## src/rtl/mmu_pkg.sv

```systemverilog
// Shared definitions for the 2x2 matrix-multiply feeder: FSM states, drain length
// and the position of each operand within the eight-beat load sequence.
package mmu_pkg;

    typedef enum logic [2:0] {
        ST_LOAD    = 3'd0,
        ST_CLEAR   = 3'd1,
        ST_FEED0   = 3'd2,
        ST_FEED1   = 3'd3,
        ST_FEED2   = 3'd4,
        ST_DRAIN   = 3'd5,
        ST_CAPTURE = 3'd6,
        ST_OUTPUT  = 3'd7
    } state_t;

    // Cycles of zero input after FEED2 so the far corner of the array settles.
    localparam int DRAIN_CYCLES = 3;
    localparam logic [1:0] DRAIN_LOAD = 2'(DRAIN_CYCLES - 1);

    localparam logic [2:0] IDX_A00 = 3'd0;
    localparam logic [2:0] IDX_A01 = 3'd1;
    localparam logic [2:0] IDX_A10 = 3'd2;
    localparam logic [2:0] IDX_A11 = 3'd3;
    localparam logic [2:0] IDX_B00 = 3'd4;
    localparam logic [2:0] IDX_B01 = 3'd5;
    localparam logic [2:0] IDX_B10 = 3'd6;
    localparam logic [2:0] IDX_B11 = 3'd7;

    localparam int NUM_OPERANDS = 8;
    localparam int NUM_RESULTS  = 4;
    localparam logic [1:0] LAST_RESULT = 2'd3;

endpackage

```

## src/rtl/mmu_skew_mux.sv

```systemverilog
// Combinational operand skew: picks which stored operand enters each array edge
// port in each FEED state; every port reads 0 outside FEED0..FEED2.
module mmu_skew_mux
    import mmu_pkg::*;
#(
    parameter int WIDTH = 8
) (
    input  state_t           state,
    input  logic [WIDTH-1:0] a00,
    input  logic [WIDTH-1:0] a01,
    input  logic [WIDTH-1:0] a10,
    input  logic [WIDTH-1:0] a11,
    input  logic [WIDTH-1:0] b00,
    input  logic [WIDTH-1:0] b01,
    input  logic [WIDTH-1:0] b10,
    input  logic [WIDTH-1:0] b11,
    output logic [WIDTH-1:0] a_data0,
    output logic [WIDTH-1:0] a_data1,
    output logic [WIDTH-1:0] b_data0,
    output logic [WIDTH-1:0] b_data1
);

    always_comb begin
        a_data0 = '0;
        a_data1 = '0;
        b_data0 = '0;
        b_data1 = '0;
        case (state)
            ST_FEED0: begin
                a_data0 = a00;
                b_data0 = b00;
            end
            // Row 1 and column 1 run one cycle behind row 0 / column 0.
            ST_FEED1: begin
                a_data0 = a01;
                a_data1 = a10;
                b_data0 = b10;
                b_data1 = b01;
            end
            ST_FEED2: begin
                a_data1 = a11;
                b_data1 = b11;
            end
            default: ;
        endcase
    end

endmodule

```

## src/rtl/mmu_feeder.sv

```systemverilog
// Feeder for an external 2x2 systolic array: loads A/B, streams skewed operands,
// captures the four results and returns them. Optional ReLU via MMU_FEEDER_RELU_EN.
module mmu_feeder
    import mmu_pkg::*;
#(
    parameter int WIDTH = 8
) (
    input  logic             clk,
    input  logic             rst,
    input  logic             in_valid,
    output logic             in_ready,
    input  logic [WIDTH-1:0] in_data,
    input  logic             relu_req,
    output logic             clear,
    output logic             activation,
    output logic [WIDTH-1:0] a_data0,
    output logic [WIDTH-1:0] a_data1,
    output logic [WIDTH-1:0] b_data0,
    output logic [WIDTH-1:0] b_data1,
    input  logic [WIDTH-1:0] c00,
    input  logic [WIDTH-1:0] c01,
    input  logic [WIDTH-1:0] c10,
    input  logic [WIDTH-1:0] c11,
    output logic             out_valid,
    input  logic             out_ready,
    output logic [WIDTH-1:0] out_data
);

    state_t           state;
    state_t           state_next;
    logic [2:0]       load_idx;
    logic [1:0]       res_idx;
    logic [1:0]       drain_cnt;
    logic [WIDTH-1:0] opnd [NUM_OPERANDS];
    logic [WIDTH-1:0] res  [NUM_RESULTS];
    logic             in_fire;
    logic             out_fire;
    logic             last_beat;

    // Valid/ready: a beat transfers on a rising edge where valid and ready are both 1.
    assign in_fire   = (state == ST_LOAD) && in_valid;
    assign out_fire  = (state == ST_OUTPUT) && out_ready;
    assign last_beat = in_fire && (load_idx == IDX_B11);

    always_ff @(posedge clk) begin
        if (rst) begin
            state <= ST_LOAD;
        end else begin
            state <= state_next;
        end
    end

    always_comb begin
        state_next = state;
        in_ready   = 1'b0;
        clear      = 1'b0;
        out_valid  = 1'b0;
        case (state)
            ST_LOAD: begin
                in_ready = 1'b1;
                if (last_beat) begin
                    state_next = ST_CLEAR;
                end
            end
            ST_CLEAR: begin
                clear      = 1'b1;
                state_next = ST_FEED0;
            end
            ST_FEED0: state_next = ST_FEED1;
            ST_FEED1: state_next = ST_FEED2;
            ST_FEED2: state_next = ST_DRAIN;
            ST_DRAIN: begin
                if (drain_cnt == 2'd0) begin
                    state_next = ST_CAPTURE;
                end
            end
            ST_CAPTURE: state_next = ST_OUTPUT;
            ST_OUTPUT: begin
                out_valid = 1'b1;
                if (out_fire && (res_idx == LAST_RESULT)) begin
                    state_next = ST_LOAD;
                end
            end
            default: state_next = ST_LOAD;
        endcase
    end

    always_ff @(posedge clk) begin
        if (rst) begin
            load_idx  <= '0;
            res_idx   <= '0;
            drain_cnt <= '0;
            for (int i = 0; i < NUM_OPERANDS; i++) begin
                opnd[i] <= '0;
            end
            for (int i = 0; i < NUM_RESULTS; i++) begin
                res[i] <= '0;
            end
        end else begin
            if (in_fire) begin
                opnd[load_idx] <= in_data;
                load_idx       <= load_idx + 3'd1;
            end
            if (state == ST_FEED2) begin
                drain_cnt <= DRAIN_LOAD;
            end else if ((state == ST_DRAIN) && (drain_cnt != 2'd0)) begin
                drain_cnt <= drain_cnt - 2'd1;
            end
            if (state == ST_CAPTURE) begin
                res[0] <= c00;
                res[1] <= c01;
                res[2] <= c10;
                res[3] <= c11;
            end
            if (out_fire) begin
                res_idx <= res_idx + 2'd1;
            end
        end
    end

    assign out_data = res[res_idx];

`ifdef MMU_FEEDER_RELU_EN
    logic relu_q;

    always_ff @(posedge clk) begin
        if (rst) begin
            relu_q <= 1'b0;
        end else if (last_beat) begin
            relu_q <= relu_req;
        end
    end

    assign activation = relu_q && (state != ST_LOAD);
`else
    logic unused_relu_req;

    assign unused_relu_req = relu_req;
    assign activation      = 1'b0;
`endif

    mmu_skew_mux #(
        .WIDTH(WIDTH)
    ) u_skew_mux (
        .state  (state),
        .a00    (opnd[IDX_A00]),
        .a01    (opnd[IDX_A01]),
        .a10    (opnd[IDX_A10]),
        .a11    (opnd[IDX_A11]),
        .b00    (opnd[IDX_B00]),
        .b01    (opnd[IDX_B01]),
        .b10    (opnd[IDX_B10]),
        .b11    (opnd[IDX_B11]),
        .a_data0(a_data0),
        .a_data1(a_data1),
        .b_data0(b_data0),
        .b_data1(b_data1)
    );

endmodule

```

## config.mk

```make
export PLATFORM = ihp-sg13g2
export DESIGN_NAME = mmu_feeder
export DESIGN_NICKNAME = d
export VERILOG_FILES = /design/src/rtl/mmu_pkg.sv /design/src/rtl/mmu_skew_mux.sv /design/src/rtl/mmu_feeder.sv
export SDC_FILE = /design/constraint.sdc
export NUM_CORES = 1
export LEC_CHECK = 0
export ABC_AREA = 0
export ABC_CLOCK_PERIOD_IN_PS = 1100
export BUFFER_PORTS_ARGS = -buffer_cell sg13g2_buf_2
export CAP_MARGIN = 40
export CORE_ASPECT_RATIO = 0.75
export CORE_MARGIN = 22
export CORE_UTILIZATION = 35
export DETAILED_ROUTE_END_ITERATION = 12
export SYNTH_ARGS = -nofsm -noshare
export SYNTH_HDL_FRONTEND = slang
export SYNTH_SLANG_ARGS = --single-unit
```

## constraint.sdc

```tcl
create_clock -name clk -period 1.1 [get_ports clk]
set_clock_uncertainty 0.2 [all_clocks]
set_input_delay 0.055 -clock clk [delete_from_list [all_inputs] [get_ports clk]]
set_output_delay 0.055 -clock clk [all_outputs]
set_load 0.02 [all_outputs]
```

* Yosys cells after proc, flatten, opt, wreduce, memory -nomap -nowiden
Memory sizes are Yosys's and may differ from the RTL's. A register that Yosys moved wholly into a read port is not among the register bits.
Cells that the tools add are included.
** Operators by class
- Add/sub/neg operators :: 3
- Equal/unequal tests :: 12
- Muxes and demuxes :: 30
- Bitwise logic cells :: 4
- Reduce and logical (&&, ||, !) cells :: 12
** Operators by type and width (number)
- $pmux W8 S2 :: 4
- $mux W8 :: 5
- $pmux W3 S8 :: 1
- $eq A3 B3 Y1 const B :: 5
- $mux W1 :: 12
- $mux W3 :: 4
- $mux W2 :: 4
- $reduce_or A8 Y1 :: 1
- $eq A3 B2 Y1 const B :: 2
- $logic_and A1 B1 Y1 :: 5
- $ne A2 B2 Y1 const B :: 2
- $or A1 B1 Y1 :: 4
- $reduce_bool A2 Y1 :: 2
- $add A3 B1 Y3 const B :: 1
- $eq A3 B1 Y1 const B :: 1
- $logic_not A3 Y1 :: 1
- $reduce_and A3 Y1 :: 1
- $add A2 B1 Y2 const B :: 1
- $eq A2 B2 Y1 const B :: 1
- $logic_not A2 Y1 :: 1
- $ne A2 B1 Y1 const B :: 1
- $reduce_or A2 Y1 :: 1
- $sub A2 B1 Y2 const B :: 1
** Word-level totals
- Register bits :: 10
- RAM bits :: 96
- Bits of input ports :: 45
- Word-level logic and storage cells :: 68
- Memories :: 2
** Memories
- opnd :: depth 8, width 8, read ports 8, clocked after Yosys merged registers in 0, wr ports 8, RTL line mmu_feeder.sv:34 : logic [WIDTH-1:0] opnd [NUM_OPERANDS];
- res :: depth 4, width 8, read ports 1, clocked after Yosys merged registers in 1, wr ports 4, RTL line mmu_feeder.sv:35 : logic [WIDTH-1:0] res [NUM_RESULTS];

* Logic depth before layout (Yosys ltp)
Gate-level depths: netlist (run 1).
- Word-level depth :: 7
- Mapped depth :: 7
- Gate-level depth less buffers :: 4

* Cells and area by module
A second synthesis (run 1) with hierarchy kept.
** Second synthesis, totals
- Cell total of the unflattened synthesis :: 527
- Area total of the unflattened synthesis :: 9971.9 um2
** Modules (own cells, without submodules)
- mmu_feeder :: times used 1, cells each 435, area each 9013.9 um2, sequential area each 5290.8 um2
- mmu_skew_mux :: times used 1, cells each 92, area each 958.0 um2, sequential area each 0.0 um2

* Least setup slack after synthesis (run 1)
No wires, ideal clock.
- Path kind :: register -> register
- From :: register state[0]
- To :: memory opnd[0][0]
- Data arrival time :: 0.934 ns
- Setup slack :: -0.156 ns
- Stages on the path, launching flop included :: 7
- Buffers on the path :: 3
- Period minus slack after synthesis :: 1.256 ns
- Cell sequence :: dfrbpq_1 -> buf_16 -> or3_1 -> buf_4 -> nor4_2 -> buf_4 -> mux2_1
** RTL lines
- start: declaration :: RTL line mmu_feeder.sv:29 : state_t state;
- start signal: assignment :: RTL line mmu_feeder.sv:49 : state <= state_next;
- end: declaration :: RTL line mmu_feeder.sv:34

* Final worst setup path (run 1)
- From :: register state[2]
- To :: output a_data0[5]
** Between the ends
- Word-level cells in the longest chain between the ends :: 2
- Elaborated cells on any way between the ends :: 3
- Classes of those cells :: 2 x eq/ne; 1 x mux
** RTL lines
- $eq A3 B2 Y1 :: RTL line mmu_skew_mux.sv:28 : case (state)
- $pmux W8 S2 (*) :: RTL line mmu_skew_mux.sv:28
- end: declaration :: RTL line mmu_feeder.sv:16 : output logic [WIDTH-1:0] a_data0,
Every way passes the cells marked *; elsewhere a longest branch is shown, timed or not.

==> metrics.csv, run 1 <==
stage,metric,value,unit
setup_path,Setup Crit Path Kind,flip-flop to output port,
setup_path,worst endpoint required time,840,ps
sta,Setup WS post-layout,-370,ps
finish,share of layout cells above drive strength 1,0.237,
synthesis,#FFs+latches synth,108,
clock_tree,clk root buf,buf_8,
clock_tree,Worst-path clk slew,30,ps
route,wire per inst,23.6,µm
run,max_cap viols,0,
sta,crit share post-route,1.34,
die,Die Width,242,µm
sta,setup violators final,149,
finish,most frequent cells in the layout,"tiehi (108), dfrbpq_1 (105), buf_2 (84)",
route,drt drc,0,
die,Row Count,39,
setup_path,Critical Path End Type,output port,
setup_path,type of origin of the critical path,flip-flop,
setup_path,most frequent CP cell,buf_8,
outcome,run status,"complete, but fails checks",
route,WL final,21300,µm
synthesis,Synth Area per Inst,18.0,µm²
sta,Slew Limit Fails,0,
sta,FMAX,680,MHz
die,Die ar.,46500,µm²
hold_path,worst hold path class,input pin to flip-flop,
die,IO Count,89,
power_and_ir_drop,Lkg Pwr,1010,nW
sta,measured slew at the worst slew-check pin,220,ps
die,core area,29100,µm²
outcome,failing checks,"max-fanout violations, negative setup slack",
global_routing,Overall Global Routing Usage,0.0620,
route,final antenna-violating net count,0,
clock_tree,clk sink count,108,
finish,number of nets in the layout,933,
global_routing,initial antenna violation count,0,
place,dpl hpwl,15200,µm
clock_tree,CTS Buffer Depth,2,
sta,relative slew slack,0.912,
route,Metal4 Routed Length,252,µm
die,die height,192,µm
setup_path,CP Buf/Inv Count,4,
setup_path,CP arrival,1210,ps
global_routing,vias in the first global route,5011,
global_routing,first-pass GRT wire length,32900,µm
power_and_ir_drop,Pwr per Cell Area,667,nW/µm²
setup_path,CP max-delay cell,dfrbpq_2,
route,initial DRC count,199,
setup_path,CP Max Fanout,8,
finish,Filler cells,1576,
clock_tree,clock insertion delay at the later pin of the skew report,300,ps
route,max layer used,Metal4,
die,Starting Density,0.353,
clock_tree,TritonCTS clock tree,built,
route,Metal2 WL,11300,µm
setup_path,worst path cell trace,buf_8 > nand3b_1 > buf_8 > buf_8 > nor2_2 > a21o_1 > buf_2,
setup_path,"CP delay by family, top",buffers and inverters,
sta,Period minus WS final,1470,ps
clock_tree,Num CTS Buffers,17,
synthesis,distinct cell type count after synthesis,28,
hold_path,Worst Hold Depth,5,
route,routed vias/inst,5.11,
power_and_ir_drop,worst vdd ir,6330,µV
route,DR WL Metal3,9750,µm
global_routing,gr ovfl total,0,
synthesis,Netlist Area Pre-Place,10300,µm²
finish,"commonest non-fill, non-tap cell in the layout",tiehi,
route,DR pass1 iterations,4,
finish,synthesis-to-finish area growth,45.8,%
synthesis,Yosys Warn Count,1,
setup_path,Stages on worst setup path,7,
sta,unrepaired setup endpoints after global routing,true,
synthesis,"Seq/Total Area, Yosys",0.516,
route,routed via count,4602,
sta,final hold violations,0,
synthesis,Gate Count Post-Synth,569,
clock_tree,H-tree levels,4,
finish,fin util,0.515,
sta,max-fanout violation count,1,
setup_path,crit-path max cell delay,190,ps
sta,setup TNS,-29070,ps
place,Port Buffer Count,86,
global_routing,largest net degree at the start of global routing,17,
finish,Antenna Cells,0,
die,Tap Count,0,
setup_path,count of cells along the worst register-to-register path,8,
place,routability cong.,0.522,
## metal layers
metal / up-vias / GRT usage
Metal4: 0 / 0
Metal3: 54 / 0.105
Metal5: - / 0
Metal2: 2037 / 0.148
Metal1: 2511 / -
## Yosys cell counts (all sizes together)
cell type,number,area (µm²)
mux2,64,1160
mux4,8,305
a221oi,2,29.0
nor4,4,87.1
nor3,37,350
nand3b,3,38.1
or2,3,27.2
inv,72,392
a21o,48,610
buf,57,559
xnor2,1,14.5
a21oi,9,81.6
tiehi,1,7.26
nor2,51,370
nor2b,43,390
or3,4,50.8
tielo,1,7.26
or4,2,29.0
nand2,4,29.0
o21ai,21,191
nand3,19,172
dfrbpq,108,5290
nand4,4,43.5
nand2b,3,27.2
## final timing paths
path,startpoint,endpoint,slack (ps)
max,state[2],a_data0[5],-370
min,in_valid,load_idx[1],0.2
min reg2reg,res[2][4],res[2][4],110
max reg2reg,state[0],opnd[3][2],-260
## repair_timing
item,in CTS,in global routing
pin swaps,28,13
resized for setup,84,26
endpoints found under the setup margin,149,150
setup buffers,25,9
hold buffers,42,0
hold endpoints to repair,105,0
## kinds of logic after synthesis
kind of cell    count (synthesis)  synth area share
compound gates                 80            0.0888
xor+xnor                        1           0.00141
buf+inv                       129            0.0926
flops                         108             0.516
mux                            72             0.143
other cells                     2           0.00141
simple gates                  177             0.157
## through the flow
| stage | setup WS (ps) | cells | instance area (µm²) | total power (W) | hold slack [ps] |
|---|---|---|---|---|---|
| finish | -370 | 900 | 15000 | 0.00998 | 0.177 |
| global route | -427 | 900 | 15000 | 0.0103 | 20.4 |
| CTS | -388 | 894 | 14800 | 0.0100 | -12.0 |
| detailed placement | -163 | 798 | 12400 | 0.00619 | 85.3 |
| global placement | -166 | 798 | 12400 | 0.00619 | 83.3 |
| floorplan | -118 | 676 | 11100 | 0.00596 | 12.4 |
## worst reg2reg max path, delay by kind of cell (launching register included)
family                 cells  stage delay, ps
flip-flops                 1             190
multiplexers               1             150
AND/OR/NAND/NOR            2             270
buffers and inverters      5             430
## sequential cells by signal, indices dropped and copies added, names as in the netlist, named ones only
signal     count
state          3
res_idx        2
drain_cnt      2
res           32
opnd          64
load_idx       3
## cell type report
class	count	area, µm²	area share
flip-flops and latches	108	5300	0.354
multi-input cells	330	4210	0.281
repair buffers	250	3420	0.228
clock buffers	27	822	0.0549
tie cells	109	791	0.0529
inverters	72	410	0.0274
clock inverters	4	21.8	0.00145
## where the power goes
group          total (W)  internal [W]  switching [W]
clock            0.00345       0.00229        0.00116
combinational    0.00105      0.000611       0.000439
sequential       0.00548       0.00545      0.0000295
total            0.00998       0.00835        0.00163
No activity file was read; power rests on OpenSTA's default activity.
==> inputs of run 2 (changes only) <==
--- a/config.mk
+++ b/config.mk
@@ -13,6 +13,7 @@
 export CORE_MARGIN = 22
 export CORE_UTILIZATION = 35
 export DETAILED_ROUTE_END_ITERATION = 12
+export PLACE_DENSITY_LB_ADDON = 0.25
 export SYNTH_ARGS = -nofsm -noshare
 export SYNTH_HDL_FRONTEND = slang
 export SYNTH_SLANG_ARGS = --single-unit
==> metrics.csv, run 2 (same netlist as run 1, synthesis figures left out) <==
stage,metric,value,unit
outcome,run status,"complete, but fails checks",
outcome,failing checks,"max-fanout violations, negative setup slack",
power_and_ir_drop,worst vdd ir,7140,µV
setup_path,Setup Crit Path Kind,flip-flop to output port,
route,initial DRC count,168,
hold_path,worst hold path class,input pin to flip-flop,
sta,FMAX,689,MHz
clock_tree,CTS Buffer Depth,2,
power_and_ir_drop,Lkg Pwr,994,nW
finish,share of layout cells above drive strength 1,0.266,
setup_path,type of origin of the critical path,flip-flop,
clock_tree,clock insertion delay at the later pin of the skew report,300,ps
sta,Setup WS post-layout,-351,ps
place,routability cong.,0.517,
power_and_ir_drop,Clock power frac,0.338,
route,WL final,22900,µm
finish,Final Non-Filler Cells,884,
route,drt drc,0,
finish,final instance area,15300,µm²
route,final antenna-violating net count,0,
finish,max FFs per register,64,
die,Starting Density,0.353,
place,DP Area,12300,µm²
route,Metal4 Routed Length,384,µm
route,routed via count,4593,
clock_tree,Worst-path clk slew,30,ps
place,dpl hpwl,16800,µm
sta,unrepaired setup endpoints after global routing,true,
route,routed vias/inst,5.20,
clock_tree,Num CTS Buffers,17,
global_routing,gr ovfl total,0,
run,max_cap viols,0,
sta,crit share post-route,1.32,
global_routing,vias in the first global route,5002,
place,Port Buffer Count,86,
clock_tree,# hold bufs at CTS,43,
clock_tree,H-tree levels,4,
sta,final hold violations,0,
setup_path,R2R setup slack,-300,ps
finish,"commonest non-fill, non-tap cell in the layout",tiehi,
power_and_ir_drop,total power,0.00987,W
finish,Antenna Cells,0,
die,core area,29100,µm²
global_routing,Overall Global Routing Usage,0.0657,
clock_tree,clk sink count,108,
power_and_ir_drop,Internal,0.00824,W
clock_tree,clk root buf,buf_8,
finish,top flop regs,"opnd (64), res (32)",
sta,relative slew slack,0.898,
setup_path,CP Max Fanout,8,
route,Metal2 WL,12600,µm
sta,Slew Limit Fails,0,
power_and_ir_drop,Comb pwr share,0.107,
sta,max-fanout violation count,1,
finish,most frequent cells in the layout,"tiehi (108), dfrbpq_1 (104), buf_2 (87)",
sta,setup TNS,-37650,ps
finish,fin util,0.525,
place,Cells after DPL,799,
die,die height,192,µm
die,Tap Count,0,
global_routing,largest net degree at the start of global routing,17,
power_and_ir_drop,sw frac,0.165,
setup_path,worst endpoint required time,840,ps
power_and_ir_drop,Pwr per Cell Area,646,nW/µm²
die,Die ar.,46500,µm²
global_routing,first-pass GRT wire length,34800,µm
finish,synthesis-to-finish area growth,48.8,%
global_routing,initial antenna violation count,0,
power_and_ir_drop,sw power,0.00163,W
die,IO Count,89,
die,Die Width,242,µm
sta,measured slew at the worst slew-check pin,255,ps
sta,setup violators final,148,
power_and_ir_drop,Sequential Power Share,0.555,
route,wire per inst,25.9,µm
setup_path,CP arrival,1200,ps
route,DR WL Metal3,9960,µm
route,DR pass1 iterations,4,
sta,Period minus WS final,1450,ps
clock_tree,TritonCTS clock tree,built,
finish,most flop-heavy register,opnd,
die,Row Count,39,
finish,number of nets in the layout,927,
setup_path,Critical Path End Type,output port,
==> run 2: changes by cell type in the layout (fill, tap and decap cells not counted), sizes merged <==
cell,previous run,this run
buf,235,218
dlygate4sd3,42,43
==> run 2: power by group through the flow <==
stage,combinational (W),clock [W],sequential [W]
after floorplan,0.000444,0,0.00552
after global placement,0.000661,0,0.00552
after detailed placement,0.000670,0,0.00552
after CTS,0.000951,0.00341,0.00548
after global routing,0.00113,0.00356,0.00548
final,0.00106,0.00334,0.00548
==> run 2: path summary, 6_finish.rpt <==
kind,start,end,cells past startpoint
setup / recovery,state[2],b_data0[3],8
hold reg to reg,res[2][4],res[2][4],1
setup reg to reg,state[2],res[3][1],10
hold / removal,in_valid,load_idx[1],5
==> run 2: cell type report <==
cell class | instances | area (µm²)
fill | 1586 | 13800
sequential | 108 | 5300
multi-input combinational | 330 | 4280
timing repair buffer | 244 | 3700
tie | 109 | 791
clock buffer | 17 | 749
inverter | 72 | 423
clock inverter | 4 | 21.8
==> run 2: metal layers <==
| metal | track usage | up-vias | part of all wire |
|---|---|---|---|
| Metal5 | 0 | - | 0 |
| Metal4 | 0 | 0 | 0.017 |
| Metal3 | 0.107 | 66 | 0.43 |
| Metal2 | 0.162 | 2038 | 0.55 |
| Metal1 | - | 2489 | - |
==> run 2: worst max-delay path, stage by stage, from the launching register on <==
cell and delay [ps]:
dfrbpq_2 200, buf_8 80, nand3b_1 100, buf_4 110, buf_16 80, buf_8 80
nor2_2 60, a21o_1 100, buf_8 90
==> run 2: stage by stage <==
step / setup slack, ps / hold slack, ps
2_1_floorplan: -118 / 12.4
3_3_place_gp: -160 / 81.7
3_5_place_dp: -190 / 87.2
4_1_cts: -358 / -37.9
5_1_grt: -423 / 5.37
6_report: -351 / 5.47
==> run 2: what timing repair did <==
action / in CTS / in global routing
gates resized for setup: 103 / 47
setup buffers: 20 / 4
setup endpoints to repair: 150 / 150
pin swaps: 31 / 22
hold endpoints to repair: 105 / 1
==> inputs of run 3 (changes only) <==
--- a/config.mk
+++ b/config.mk
@@ -5,15 +5,14 @@
 export SDC_FILE = /design/constraint.sdc
 export NUM_CORES = 1
 export LEC_CHECK = 0
-export ABC_AREA = 0
 export ABC_CLOCK_PERIOD_IN_PS = 1100
 export BUFFER_PORTS_ARGS = -buffer_cell sg13g2_buf_2
 export CAP_MARGIN = 40
 export CORE_ASPECT_RATIO = 0.75
-export CORE_MARGIN = 22
 export CORE_UTILIZATION = 35
 export DETAILED_ROUTE_END_ITERATION = 12
 export PLACE_DENSITY_LB_ADDON = 0.25
+export SKIP_LAST_GASP = 1
 export SYNTH_ARGS = -nofsm -noshare
 export SYNTH_HDL_FRONTEND = slang
 export SYNTH_SLANG_ARGS = --single-unit
==> metrics.csv, run 3 (same netlist as run 1, synthesis figures left out) <==
stage,metric,value,unit
clock_tree,Worst-path clk slew,30,ps
route,final antenna-violating net count,0,
clock_tree,clock insertion delay at the later pin of the skew report,300,ps
die,Starting Density,0.362,
setup_path,CP endpoint,a_data0[1],
setup_path,Critical R2R Capture,opnd[5][2],
power_and_ir_drop,Lkg Pwr,953,nW
sta,measured slew at the worst slew-check pin,245,ps
setup_path,Setup Crit Path Kind,flip-flop to output port,
clock_tree,clk root buf,buf_8,
sta,relative slew slack,0.902,
finish,synthesis-to-finish area growth,47.1,%
die,IO Count,89,
route,DR pass1 iterations,4,
power_and_ir_drop,worst vdd ir,9010,µV
finish,top flop regs,"opnd (64), res (32)",
sta,crit share post-route,1.31,
sta,Slew Limit Fails,0,
hold_path,worst hold path class,input pin to flip-flop,
setup_path,CP Max Fanout,7,
global_routing,gr ovfl total,0,
setup_path,Critical Path End Type,output port,
finish,Filler cells,1524,
route,routed via count,4569,
sta,FMAX,696,MHz
sta,Period minus WS final,1440,ps
sta,Setup WS post-layout,-336,ps
setup_path,CP Launch Point,state[0],
finish,number of nets in the layout,931,
finish,most frequent cells in the layout,"tiehi (108), dfrbpq_1 (103), buf_2 (93)",
route,routed vias/inst,5.15,
die,Tap Count,0,
route,wire per inst,25.2,µm
setup_path,worst endpoint required time,840,ps
sta,setup TNS,-32540,ps
global_routing,first-pass GRT wire length,33800,µm
place,dpl hpwl,16100,µm
finish,"commonest non-fill, non-tap cell in the layout",tiehi,
finish,most flop-heavy register,opnd,
place,worst slack at placement,-161,ps
run,max_cap viols,0,
finish,Final Non-Filler Cells,888,
place,routability cong.,0.489,
die,Die Width,233,µm
finish,share of layout cells above drive strength 1,0.262,
outcome,failing checks,"max-fanout violations, negative setup slack",
global_routing,Overall Global Routing Usage,0.0690,
die,die height,183,µm
die,Die ar.,42700,µm²
finish,Antenna Cells,0,
die,core area,28300,µm²
global_routing,vias in the first global route,4966,
sta,setup violators final,149,
sta,WHS,8.97,ps
setup_path,type of origin of the critical path,flip-flop,
clock_tree,H-tree levels,4,
route,drt drc,0,
setup_path,R2R setup slack,-290,ps
hold_path,Worst Hold Depth,5,
clock_tree,Num CTS Buffers,17,
place,DP Area,12300,µm²
place,Cells after DPL,789,
global_routing,largest net degree at the start of global routing,17,
setup_path,CP arrival,1180,ps
finish,max FFs per register,64,
route,initial DRC count,278,
sta,max-fanout violation count,1,
clock_tree,clk sink count,108,
clock_tree,TritonCTS clock tree,built,
die,Row Count,38,
setup_path,FF-to-FF Start,state[1],
outcome,run status,"complete, but fails checks",
finish,final instance area,15100,µm²
route,WL final,22400,µm
sta,final hold violations,0,
global_routing,initial antenna violation count,0,
sta,unrepaired setup endpoints after global routing,true,
power_and_ir_drop,Pwr per Cell Area,654,nW/µm²
place,Port Buffer Count,86,
clock_tree,CTS Buffer Depth,2,
setup_path,count of cells along the worst register-to-register path,7,
-- run 3: cell count changes in the layout (fill, tap and decap cells not counted), moves of 3 or more --
cell           delta
buf_8             -8
buf_2             +6
dlygate4sd3_1     +4
buf_1             +3
buf_16            -3
-- run 3: stage by stage --
stage,utilization,total power [W]
after floorplan,-,0.00596
after global placement,0.433,0.00617
after detailed placement,0.433,0.00618
after CTS,0.522,0.00985
after global routing,0.533,0.0102
final,0.533,0.00987
-- run 3: worst max-delay path: stages, from the launching register on --
cell and delay, ps:
dfrbpq_2 190, buf_8 70, nand3b_1 120, buf_4 130
buf_4 90, nor2_1 60, a21o_1 100, buf_2 110
-- run 3: how the worst min path moves through the flow --
stage,end,slack [ps],from
2_1_floorplan,res[2][4],10,c10[4]
3_3_place_gp,res[1][4],80,c01[4]
3_5_place_dp,res[3][4],80,c11[4]
4_1_cts,load_idx[1],-20,in_valid
5_1_grt,opnd[1][4],20,in_valid
6_report,load_idx[1],9,in_valid
-- run 3: cell type report --
class | count | area, µm² | area share
Clock inverter | 4 | 21.8 | 0.00144
Multi-Input combinational cell | 330 | 4280 | 0.284
Timing Repair Buffer | 248 | 3550 | 0.235
Clock buffer | 17 | 749 | 0.0496
Sequential cell | 108 | 5300 | 0.351
Inverter | 72 | 403 | 0.0267
Tie cell | 109 | 791 | 0.0524
-- run 3: layer usage --
layer	routed length [µm]	global-route usage
Metal5	0	0
Metal4	327	0
Metal3	9650	0.113
Metal2	12400	0.169
-- run 3: timing repair --
action | 4_1_cts | 5_1_grt
gates resized for setup | 97 | 39
pin swaps | 24 | 26
cloned | 0 | 0
hold buffers | 47 | 0
setup buffers | 26 | 11
hold endpoints to repair | 108 | 0
endpoints found under the setup margin | 147 | 150
-- run 3: report_power, final --
part           internal (W)  switching (W)
registers           0.00545      0.0000307
logic              0.000607       0.000450
clock network       0.00219        0.00114
total               0.00824        0.00162
